[src/rtl/rr_arbiter_4.sv]
// rr_arbiter_4: four-requester round-robin arbiter with grant hold and a
// maximum-tenure timeout.
//
// A requester keeps the grant for as long as it holds its req bit, unless
// another requester is waiting and the owner has already used MAX_HOLD
// cycles. In that case the grant is forced over to the next waiter in
// rotation. All outputs are registered, so there is no combinational path
// from req to gnt.
//
// Ports:
//   clk       rising-edge clock
//   rst       asynchronous active-low reset
//   req[3:0]  request vector; bit i is held high while requester i needs the resource
//   gnt[3:0]  registered one-hot grant; all-zero when idle
//   gnt_id    index of the granted requester; 0 when idle
//   busy      high while any gnt bit is set
//   hold_cnt  cycles the current owner has held the grant (0 on the first grant cycle)
module rr_arbiter_4 #(
    parameter int MAX_HOLD = 8,
    parameter int HOLD_W   = 4
) (
    input  logic              clk,
    input  logic              rst,
    input  logic [3:0]        req,
    output logic [3:0]        gnt,
    output logic [1:0]        gnt_id,
    output logic              busy,
    output logic [HOLD_W-1:0] hold_cnt
);

    typedef enum logic {IDLE, OWNED} state_t;

    state_t     state;
    logic [1:0] ptr;

    // First set bit of v, searching p, p+1, ... modulo 4. The loop runs from
    // the farthest offset down so the nearest hit is the one that sticks.
    function automatic logic [1:0] sel(input logic [3:0] v, input logic [1:0] p);
        logic [1:0] idx;
        sel = p;
        for (int k = 3; k >= 0; k--) begin
            idx = p + 2'(k);
            if (v[idx]) sel = idx;
        end
    endfunction

    logic [1:0] nxt_ptr;     // pointer after the current owner releases or is preempted
    logic [3:0] others;      // requests from everyone except the current owner
    logic       at_max;
    logic [1:0] pick_idle;
    logic [1:0] pick_rel;
    logic [1:0] pick_to;

    assign nxt_ptr   = gnt_id + 2'd1;
    assign others    = req & ~gnt;
    assign at_max    = (hold_cnt == HOLD_W'(MAX_HOLD - 1));
    assign pick_idle = sel(req, ptr);
    assign pick_rel  = sel(req, nxt_ptr);
    // The owner is masked out here, so a preempted owner can only come back
    // after the others in rotation have had their turn.
    assign pick_to   = sel(others, nxt_ptr);

    always_ff @(posedge clk or negedge rst) begin
        if (!rst) begin
            state    <= IDLE;
            ptr      <= 2'd0;
            gnt      <= 4'b0000;
            gnt_id   <= 2'd0;
            busy     <= 1'b0;
            hold_cnt <= '0;
        end else begin
            case (state)
                IDLE: begin
                    if (|req) begin
                        state    <= OWNED;
                        gnt      <= 4'b0001 << pick_idle;
                        gnt_id   <= pick_idle;
                        busy     <= 1'b1;
                        hold_cnt <= '0;
                    end
                end
                OWNED: begin
                    if (!req[gnt_id]) begin
                        // Voluntary release: hand off directly if anyone is waiting.
                        ptr <= nxt_ptr;
                        if (|req) begin
                            gnt      <= 4'b0001 << pick_rel;
                            gnt_id   <= pick_rel;
                            hold_cnt <= '0;
                        end else begin
                            state    <= IDLE;
                            gnt      <= 4'b0000;
                            gnt_id   <= 2'd0;
                            busy     <= 1'b0;
                            hold_cnt <= '0;
                        end
                    end else if (at_max) begin
                        // Tenure exhausted: preempt only when someone else waits,
                        // otherwise keep the grant with hold_cnt saturated.
                        if (|others) begin
                            ptr      <= nxt_ptr;
                            gnt      <= 4'b0001 << pick_to;
                            gnt_id   <= pick_to;
                            hold_cnt <= '0;
                        end
                    end else begin
                        hold_cnt <= hold_cnt + 1'b1;
                    end
                end
                default: state <= IDLE;
            endcase
        end
    end

endmodule

[config.mk]
export PLATFORM = asap7
export DESIGN_NAME = rr_arbiter_4
export DESIGN_NICKNAME = d
export VERILOG_FILES = /design/src/rtl/rr_arbiter_4.sv
export SDC_FILE = /design/constraint.sdc
export NUM_CORES = 1
export LEC_CHECK = 0
export ABC_AREA = 0
export BUFFER_PORTS_ARGS = -buffer_cell BUFx4_ASAP7_75t_R
export CORE_UTILIZATION = 50
export CORNER = BC
export CTS_CLUSTER_SIZE = 28
export DETAILED_ROUTE_END_ITERATION = 7
export HOLD_SLACK_MARGIN = 15.0
export PLACE_DENSITY = 0.7
export REMOVE_ABC_BUFFERS = 1
export SLEW_MARGIN = 20
export SYNTH_ARGS = -nofsm -noshare
export SYNTH_HDL_FRONTEND = slang
export SYNTH_SLANG_ARGS = --single-unit
[constraint.sdc]
# times in ps, capacitances in fF
create_clock -name clk -period 225 [get_ports clk]
set_input_delay 45 -clock clk [delete_from_list [all_inputs] [get_ports clk]]
set_output_delay 45 -clock clk [all_outputs]
set_load 2 [all_outputs]
# Yosys cells after proc, flatten, opt, wreduce, memory -nomap -nowiden
# Cells that the tools add are included.
[totals]
register_bits = 14
output_inout_bits = 11
input_bits = 6
[classes]
magnitude_cmp = 9
muxes = 65
reduce_logical = 6
shifts = 3
n_bitwise = 3
add_sub_neg = 8
eq_ne = 9
[op_table]
columns = ["op", "count"]
rows = [
  ["$mux 2", 20],
  ["$mux 4", 9],
  ["$lt 2x3->1 const B", 9],
  ["$bmux 1 s2", 13],
  ["$mux 1", 18],
  ["$pmux 4 s2", 2],
  ["$shl 1x2->4 const A", 3],
  ["$reduce_and 3->1", 3],
  ["$add 2x2->2 const B", 4],
  ["$ne 2x2->1 const B", 4],
  ["$reduce_or 4->1", 2],
  ["$add 2x1->2 const B", 3],
  ["$add 4x1->4 const B", 1],
  ["$and 4x4->4", 1],
  ["$eq 4x3->1 const B", 1],
  ["$ne 4x3->1 const B", 1],
  ["$not 4->4", 1],
  ["$pmux 1 s2", 2],
  ["$pmux 2 s2", 1],
  ["$ne 3x2->1 const B", 1],
  ["$ne 3x3->1 const B", 1],
  ["$ne 2x1->1 const B", 1],
  ["$reduce_and 2->1", 1],
  ["$not 1->1", 1],
]

# Depth between registers and ports, before layout
# Gate-level depths: netlist of the first run.
[depth]
depth_word = 13
ltp_mapped = 8

# Worst setup path before layout of the first run
# Ideal clock, no wire load.
[synth_path]
path_type = "register to register"
start = "register gnt_id[0]"
end = "register gnt_id[0]"
path_buffers = 0
arrival_time_ps = 192.0
setup_ps = 5.9
stages_incl_launch_ff = 7
path_slack_ps = 27.1
cell_sequence = "DFFASRHQNx1 -> OR2x6 -> OA211x2 -> AO21x2 -> AO31x2 -> OR3x1 -> OA211x2"
[synth_between]
elab_chain_cells = 12
[synth_rtl]
columns = ["item", "line_no", "text"]
rows = [
  ["from (decl)", "26", "output logic [1:0] gnt_id,"],
  ["from (signal assigned)", "77", "gnt_id <= pick_idle;"],
  ["from (signal assigned)", "88", "gnt_id <= pick_rel;"],
  ["from (signal assigned)", "103", "gnt_id <= pick_to;"],
  ["$add 2x1->2", "54", "assign nxt_ptr = gnt_id + 2'd1;"],
  ["$add 2x2->2", "42", "idx = p + 2'(k);"],
  ["$bmux 1 s2", "43", "if (v[idx]) sel = idx;"],
  ["$mux 1 (not written as such)", "43", ""],
  ["$mux 2 (4 in a row)", "43", ""],
  ["$mux 2", "100", "if (|others) begin"],
  ["$mux 2", "97", "end else if (at_max) begin"],
  ["$mux 2", "83", "if (!req[gnt_id]) begin"],
  ["$pmux 2 s2", "72", "case (state)"],
]
# Several ways; a longest one is shown, not always the timed one. The select of a mux whose other input is x is not followed.
# A chain may end at the register's enable or synchronous reset.

# Worst setup path after layout of the first run
[layout_path]
start = "register gnt_id[0]"
end = "register gnt[0]"
[layout_between]
elab_chain_cells = 13
[layout_rtl]
columns = ["item", "line_no", "text"]
rows = [
  ["$add 2x1->2", "54", ""],
  ["$add 2x2->2", "42", ""],
  ["$bmux 1 s2", "43", ""],
  ["$mux 1 (not written as such)", "43", ""],
  ["$mux 2 (4 in a row)", "43", ""],
  ["$shl 1x2->4", "102", "gnt <= 4'b0001 << pick_to;"],
  ["$mux 4", "100", ""],
  ["$mux 4", "97", ""],
  ["$mux 4", "83", ""],
  ["$pmux 4 s2", "72", ""],
  ["to (signal assigned)", "76", "gnt <= 4'b0001 << pick_idle;"],
  ["to (signal assigned)", "87", "gnt <= 4'b0001 << pick_rel;"],
  ["to (signal assigned)", "102", ""],
  ["to (decl)", "25", "output logic [3:0] gnt,"],
]
# Several ways; a longest one is shown, not always the timed one. The select of a mux whose other input is x is not followed.

==> results_dict.tcl, run 1 <==
set metrics [dict create \
    dp_hpwl_microns 319 \
    synthArstFlopShare 1.00 \
    post-synth-top-count-cell "INVx1" \
    final_hold_viol_count 0 \
    dr_wl_m4_microns 31 \
    wl_m3_microns 199 \
    dr.first_iter.drc_count 30 \
    tightest_slew_ps 57.0 \
    status "complete, no violations" \
    finClkSkew_ps 2.01 \
    syn_area_per_cell_sq_um 0.132 \
    worst_setup_path_end_kind "register" \
    relSlewSlack 0.822 \
    io_buffers 16 \
    grt_pass1_vias 1362 \
    fin_ws_ps 6.30 \
    gp_congestion 0.497 \
    wl_m2_microns 140 \
    area_delta_synth_final_pct 18.8 \
    core_sq_um 35.9 \
    drive_gt1_frac 0.343 \
    crit_required_ps 251 \
    ys_types 43 \
    grt_pass1_wl_microns 640 \
    io_pins 17 \
    p_total_uw 838 \
    min_period_over_period 0.972 \
    cp-start-kind "register" \
    vias_per_cell 6.86 \
    ant_nets 0 \
    cts_sinks 14 \
    finalCriticalPeriod_ps 219 \
    cts_htree_levels 1 \
    peakVddDrop_uv 9900 \
    critical_path_class "reg -> reg" \
    critPathArrivalTime_ps 245 \
    cts_setup_buffers 0 \
    n_fill_cell 209 \
    dieArea_sq_um 66.0 \
    power_density_nw_per_um2 37600 \
    ys_ff_latch 14 \
    fp-row-count 22 \
    num_vias 1481 \
    timing.max_cap.violations 0 \
    die_h_microns 8.12 \
    fmax_mhz 4570 \
    postSynthCellCount 142 \
    cts_buffer_depth 2 \
    drc_errors 0 \
    netlist_area_sq_um 18.8 \
    synth_commonest_cells "15 x INVx1, 14 x DFFASRHQNx1, 10 x OR3x1, 9 x AO21x1, 8 x AOI21x1" \
    cts_root_buf "BUFx2" \
    fin_nets 180 \
    ctsResizeCount 0 \
    wirelength_microns 383 \
    pre_cts_slack_ps 6.06 \
    worstSkewPairLatency_ps 30 \
    overflow 0 \
    cts_buffers 3 \
    synth_top_area_share 0.283 \
    cellLeakagePower_nw 10.7 \
    grt_usage 0.0754 \
    drv_slew 0 \
    yosysSeqAreaShare 0.283 \
    crit_fanout 9 \
    first_pass_iters 4 \
    ys_warn_count 1 \
    n_antenna_cell 0 \
    yosysTopAreaCell "DFFASRHQNx1" \
    initial_core_util 0.522 \
    cts_tree "done" \
    die_w_microns 8.12 \
    hold_class "in -> async" \
    rsz0062_at_grt "false" \
    wire_per_inst_microns 1.77 \
    synth_top_cells_by_area "DFFASRHQNx1 28%, AOI21x1 5.0%, OR3x1 4.7%" \
    grt_max_degree 15 \
    setup_violations 0 \
    synth_ff_type "DFFASRHQNx1" \
    clk_pin_slew_worst_paths_ps 17 \
]
## cell type report
class / count / area [sq um] / share of cell area
sequential: 14 / 5.31 / 0.238
multi-input combinational: 99 / 11.6 / 0.521
tie: 14 / 0.612 / 0.0275
tap: 44 / 1.28 / 0.0576
timing repair buffer: 24 / 2.38 / 0.107
inverter: 18 / 0.875 / 0.0393
clock buffer: 3 / 0.219 / 0.00982
## placed cells by master (no fill, tap or decap), types with 2 or more instances in the layout
master	n
NAND2x1	7
AO221x1	5
AOI221x1	2
NOR2x1	7
AO21x1	9
AND3x1	2
DFFASRHQNx1	14
BUFx3	6
OR4x1	3
AOI22x1	4
INVx1	15
OA211x2	5
OAI22x1	3
AOI211x1	3
OR3x1	10
AOI21x1	8
BUFx4	16
TIEHIx1	14
OA21x2	3
AND2x2	6
OAI21x1	4
BUFx2	4
## cells by family after synthesis
logic type                 synth area share
AOI/OAI and AO/OA                     0.393
and+or+nand+nor                       0.201
other                               0.00233
xor gates and xnor gates             0.0171
adders and majority gates           0.00700
DFF                                   0.283
buffers and inverters                0.0956
## metrics by stage
step	setup TNS (ps)	std cells	utilization	hold slack [ps]	instance area [sq um]
after global placement	0	212	0.612	46.1	22.0
final	0	216	0.620	25.4	22.3
after CTS	0	216	0.620	25.8	22.3
after global routing	0	216	0.620	25.4	22.3
after floorplan	-22.6	145	-	28.1	18.4
after detailed placement	0	212	0.612	45.7	22.0
## sequential cells by signal (all words and copies together), names as in the netlist
signal / cells
busy: 1
gnt_id: 2
ptr: 2
hold_cnt: 4
gnt: 4
state: 1
## power breakdown
part	switching, mW	internal (mW)	leakage, nW
clock network	0.0263	0.0181	0.130
registers	0.0583	0.146	1.62
logic	0.302	0.287	8.93
## worst max-delay path: stages (launching register included)
cell and delay [ps]:
DFFASRHQNx1 59, OR2x6 29, OA211x2 28, AO21x2 27, AO31x2 23, BUFx6f 19
AOI221x1 14, AOI22x1 12
## worst paths after layout
path | cells past startpoint | slack (ps) | startpoint | end
worst min register to register | 1 | 45 | gnt[2] | gnt[2]
max in group asynchronous | 2 | 187 | rst | busy
worst max-delay path | 7 | 6 | gnt_id[0] | gnt[0]
min in group clk | 1 | 45 | gnt[2] | gnt[2]
worst min-delay path | 2 | 25 | rst | hold_cnt[3]
worst max register to register | 7 | 6 | gnt_id[0] | gnt[0]
## per-layer routing
metal,global-route usage,share of wire,up-vias
M6,0,0,0
M3,0.158,0.52,90
M1,-,-,567
M4,0.0212,0.081,18
M2,0.166,0.37,806
M5,0.0197,0.031,0
M7,0,0,-
## timing repair
item | 4_1_cts | 5_1_grt
hold buffers | 1 | 0
endpoints found under the hold margin | 14 | 0
endpoints found under the setup margin | 0 | 0
(Power assumes the default switching activity.)
==> run 2: changes to the inputs <==
--- a/config.mk
+++ b/config.mk
@@ -9,10 +9,10 @@
 export BUFFER_PORTS_ARGS = -buffer_cell BUFx4_ASAP7_75t_R
 export CORE_UTILIZATION = 50
 export CORNER = BC
-export CTS_CLUSTER_SIZE = 28
+export CTS_CLUSTER_SIZE = 8
 export DETAILED_ROUTE_END_ITERATION = 7
 export HOLD_SLACK_MARGIN = 15.0
-export PLACE_DENSITY = 0.7
+export PLACE_DENSITY = 0.73
 export REMOVE_ABC_BUFFERS = 1
 export SLEW_MARGIN = 20
 export SYNTH_ARGS = -nofsm -noshare
==> results_dict.tcl, run 2 (same netlist as run 1, synthesis figures left out) <==
set metrics [dict create \
    io_pins 17 \
    setup_tns_ps 0 \
    cp-start-kind "register" \
    cts_tree "done" \
    worst_setup_path_end_kind "register" \
    drv_slew 0 \
    critical_path_class "reg -> reg" \
    relSlewSlack 0.813 \
    overflow 0 \
    final_hold_viol_count 0 \
    area_delta_synth_final_pct 20.8 \
    hold_class "in -> async" \
    power_density_nw_per_um2 38500 \
    cts_buffer_depth 2 \
    ctsResizeCount 0 \
    wire_per_inst_microns 1.81 \
    grt_max_degree 15 \
    fmax_mhz 4640 \
    die_h_microns 8.12 \
    drc_errors 0 \
    r2r-end "gnt[3]" \
    finClkSkew_ps 2.19 \
    r2r_start "gnt_id[0]" \
    gp_congestion 0.519 \
    timing.max_cap.violations 0 \
    crit_required_ps 255 \
    initial_core_util 0.522 \
    crit_fanout 8 \
    ff2ff_setup_slack_ps 9 \
    dr.first_iter.drc_count 57 \
    tightest_slew_ps 60.0 \
    clk_pin_slew_worst_paths_ps 20 \
    io_buffers 16 \
    grt_pass1_vias 1429 \
    rsz0062_at_grt "false" \
    num_vias 1574 \
    grt_pass1_wl_microns 675 \
    dieArea_sq_um 66.0 \
    cellLeakagePower_nw 11.0 \
    worstSkewPairLatency_ps 32 \
    first_pass_iters 4 \
    ant_nets 0 \
    p_total_uw 873 \
    fin_nets 183 \
    grt_usage 0.0791 \
    drive_gt1_frac 0.358 \
    status "complete, no violations" \
    cts_setup_buffers 0 \
    dp_hpwl_microns 320 \
    peakVddDrop_uv 9280 \
    mostFrequentLayoutCell "BUFx4" \
    min_period_over_period 0.958 \
    cts_buffers 3 \
    cts_htree_levels 1 \
    dpl.cell_count 215 \
    finalCriticalPeriod_ps 216 \
    setup_violations 0 \
    cts_root_buf "BUFx2" \
    wirelength_microns 399 \
    largest_registers "gnt: 4 flops, hold_cnt: 4 flops" \
    fp-row-count 22 \
    die_w_microns 8.12 \
    final_cell_mix "16 x BUFx4, 15 x INVx1, 14 x DFFASRHQNx1, 14 x TIEHIx1" \
    vias_per_cell 7.15 \
    cts_sinks 14 \
    core_sq_um 35.9 \
    final_util 0.631 \
    rr_worst_depth 7 \
    layoutNonFillerInstCount 220 \
    critPathArrivalTime_ps 245 \
    n_antenna_cell 0 \
]
run 2: changes by cell type in the layout (fill, tap and decap cells not counted):
| cell | previous run | this run |
|---|---|---|
| BUFx3 | 6 | 10 |
| BUFx8 | 0 | 1 |
| BUFx6f | 1 | 0 |
run 2: where the power goes:
group | leakage (nW) | internal, mW | switching, mW
Clock | 0.283 | 0.0379 | 0.0335
Combinational | 9.06 | 0.291 | 0.305
Sequential | 1.62 | 0.145 | 0.0609
run 2: worst max-delay path, cell delays in order, from the launching register on:
cell and delay, ps:
DFFASRHQNx1 63, OR2x6 29, OA211x2 28, AO21x2 22, BUFx3 17, AO33x2 29, AOI221x1 14, AOI21x1 8
run 2: final cells by class:
| type | count | area [sq um] |
|---|---|---|
| flip-flops and latches | 14 | 5.31 |
| repair buffers | 27 | 2.58 |
| multi-input cells | 99 | 11.6 |
| well taps | 44 | 1.28 |
| tie cells | 14 | 0.612 |
| clock buffers | 4 | 0.394 |
| inverters | 18 | 0.875 |
| fillers | 174 | 13.3 |
run 2: repair_timing:
item / in CTS / in global routing
hold buffers: 1 / 0
endpoints found under the hold margin: 14 / 0
endpoints found under the setup margin: 0 / 0
run 2: routing by layer:
| layer | wire length (microns) | GRT usage | part of all wire | vias to the layer above |
|---|---|---|---|---|
| M5 | 11 | 0.0275 | 0.028 | 0 |
| M4 | 43 | 0.0181 | 0.11 | 12 |
| M7 | 0 | 0 | 0 | - |
| M6 | 0 | 0 | 0 | 0 |
| M3 | 207 | 0.169 | 0.52 | 142 |
| M2 | 136 | 0.168 | 0.34 | 846 |
| M1 | - | - | - | 574 |
run 2: worst max-delay path by stage:
stage          depth (start not counted)  startpoint  slack, ps         to
2_1_floorplan                          6   gnt_id[1]        -19  gnt_id[0]
3_3_place_gp                           7      req[2]         14     gnt[3]
3_5_place_dp                           7      req[2]         12     gnt[0]
4_1_cts                                7   gnt_id[0]         11     gnt[3]
5_1_grt                                7   gnt_id[0]          6     gnt[3]
6_report                               7   gnt_id[0]          9     gnt[3]
run 2: metrics by stage:
step           hold WS, ps  setup slack [ps]  area, sq um
5_1_grt               23.9              5.97         22.7
2_1_floorplan         28.1             -19.2         18.4
3_3_place_gp          45.3              13.9         22.2
3_5_place_dp          45.7              11.6         22.2
4_1_cts               24.0              11.1         22.7
6_report              23.3              9.39         22.7
==> run 3: changes to the inputs <==
--- a/config.mk
+++ b/config.mk
@@ -7,12 +7,14 @@
 export LEC_CHECK = 0
 export ABC_AREA = 0
 export BUFFER_PORTS_ARGS = -buffer_cell BUFx4_ASAP7_75t_R
-export CORE_UTILIZATION = 50
+export CELL_PAD_IN_SITES_DETAIL_PLACEMENT = 0
+export CELL_PAD_IN_SITES_GLOBAL_PLACEMENT = 2
+export CORE_UTILIZATION = 38
 export CORNER = BC
 export CTS_CLUSTER_SIZE = 8
 export DETAILED_ROUTE_END_ITERATION = 7
 export HOLD_SLACK_MARGIN = 15.0
-export PLACE_DENSITY = 0.73
+export PLACE_DENSITY = 0.81
 export REMOVE_ABC_BUFFERS = 1
 export SLEW_MARGIN = 20
 export SYNTH_ARGS = -nofsm -noshare
==> results_dict.tcl, run 3 (same netlist as run 1, synthesis figures left out) <==
set metrics [dict create \
    rr_worst_depth 7 \
    dp_hpwl_microns 348 \
    dr_wl_m4_microns 31 \
    worst_setup_path_end_kind "register" \
    ctsResizeCount 0 \
    final_cell_mix "16 x BUFx4, 15 x INVx1, 14 x DFFASRHQNx1, 14 x TIEHIx1, 10 x OR3x1" \
    fmax_mhz 4610 \
    dieArea_sq_um 81.4 \
    tightest_slew_ps 58.4 \
    vias_per_cell 6.72 \
    multi_input_comb_area_sq_um 11.6 \
    cts_htree_levels 1 \
    critPathArrivalTime_ps 243 \
    overflow 0 \
    wire_per_inst_microns 1.88 \
    relSlewSlack 0.817 \
    dpl.cell_count 221 \
    wirelength_microns 425 \
    cts_tree "done" \
    fin_nets 183 \
    drc_errors 0 \
    critical_path_class "reg -> reg" \
    cts_root_buf "BUFx2" \
    layoutNonFillerInstCount 226 \
    final_hold_viol_count 0 \
    core_sq_um 47.0 \
    grt_pass1_vias 1443 \
    die_w_microns 9.02 \
    finalCriticalPeriod_ps 217 \
    pre_cts_slack_ps 10.6 \
    whs_ps 24.6 \
    grt_max_degree 15 \
    grt_usage 0.0686 \
    ant_nets 0 \
    setup_tns_ps 0 \
    peakVddDrop_uv 5150 \
    dr.first_iter.drc_count 39 \
    cp-start-kind "register" \
    area_delta_synth_final_pct 22.1 \
    hold_class "in -> async" \
    grt_pass1_wl_microns 693 \
    cts_buffer_depth 2 \
    n_fill_cell 263 \
    fin_ws_ps 8.24 \
    drive_gt1_frac 0.358 \
    crit_fanout 9 \
    largest_registers "gnt: 4 flops, hold_cnt: 4 flops" \
    worstSkewPairLatency_ps 31 \
    io_buffers 16 \
    initial_core_util 0.399 \
    setup_violations 0 \
    io_pins 17 \
    finClkSkew_ps 2.12 \
    die_h_microns 9.02 \
    clk_pin_slew_worst_paths_ps 19 \
    cts_sinks 14 \
    cts_buffers 3 \
    num_vias 1518 \
    fp-row-count 25 \
    rsz0062_at_grt "false" \
    min_period_over_period 0.963 \
    dr.max_layer_used "M5" \
    crit_required_ps 251 \
    power_density_nw_per_um2 38100 \
    wl_m2_microns 167 \
    cellLeakagePower_nw 11.0 \
    wl_m3_microns 217 \
    mostFrequentLayoutCell "BUFx4" \
    first_pass_iters 2 \
    drv_slew 0 \
    n_antenna_cell 0 \
    register_area_sq_um 5.31 \
    status "complete, no violations" \
    gp_congestion 0.525 \
    timing.max_cap.violations 0 \
]
-- run 3: cell count changes in the layout (fill, tap and decap cells not counted) --
cell	previous run	this run
BUFx3	10	9
BUFx6f	0	1
-- run 3: area by class of cell --
type / count / area share
sequential: 14 / 0.232
tap: 50 / 0.0637
timing repair buffer: 27 / 0.115
tie: 14 / 0.0268
multi-input combinational: 99 / 0.507
clock buffer: 4 / 0.0172
inverter: 18 / 0.0382
-- run 3: where the power goes --
| group | leakage [nW] | total [mW] | internal (mW) | switching, mW |
|---|---|---|---|---|
| Sequential | 1.62 | 0.208 | 0.145 | 0.0626 |
| Clock | 0.283 | 0.0684 | 0.0379 | 0.0305 |
| Combinational | 9.12 | 0.595 | 0.294 | 0.301 |
| Total | 11.0 | 0.872 | 0.477 | 0.394 |
-- run 3: worst paths after layout --
| check | startpoint | to | slack (ps) |
|---|---|---|---|
| min in group clk | hold_cnt[3] | hold_cnt[3] | 47 |
| setup / recovery | gnt_id[0] | gnt[0] | 8 |
| hold / removal | rst | ptr[1] | 25 |
| hold reg to reg | hold_cnt[3] | hold_cnt[3] | 47 |
| max in group asynchronous | rst | hold_cnt[1] | 187 |
| setup reg to reg | gnt_id[0] | gnt[0] | 8 |
-- run 3: worst max-delay path, stage by stage, from the launching register on --
cell         delay, ps
DFFASRHQNx1         59
OR2x6               29
OA211x2             28
AO21x2              25
AO31x2              23
BUFx6f              19
AOI221x1            14
AOI22x1             11
-- run 3: layer usage --
metal  GRT usage  vias to the layer above
M4        0.0156                        9
M2         0.152                      860
M7             0                        -
M1             -                      574
M3         0.144                       75
M6             0                        0
M5        0.0185                        0
-- run 3: metrics by stage --
stage,power [mW],util,area (sq um)
3_5_place_dp,0.806,0.477,22.4
2_1_floorplan,0.652,-,18.4
6_report,0.872,0.487,22.9
3_3_place_gp,0.801,0.477,22.4
4_1_cts,0.874,0.487,22.9
5_1_grt,0.904,0.487,22.9
-- run 3: what timing repair did --
item	CTS	global route
hold buffers	1	0
setup buffers	0	0
hold endpoints to repair	14	0
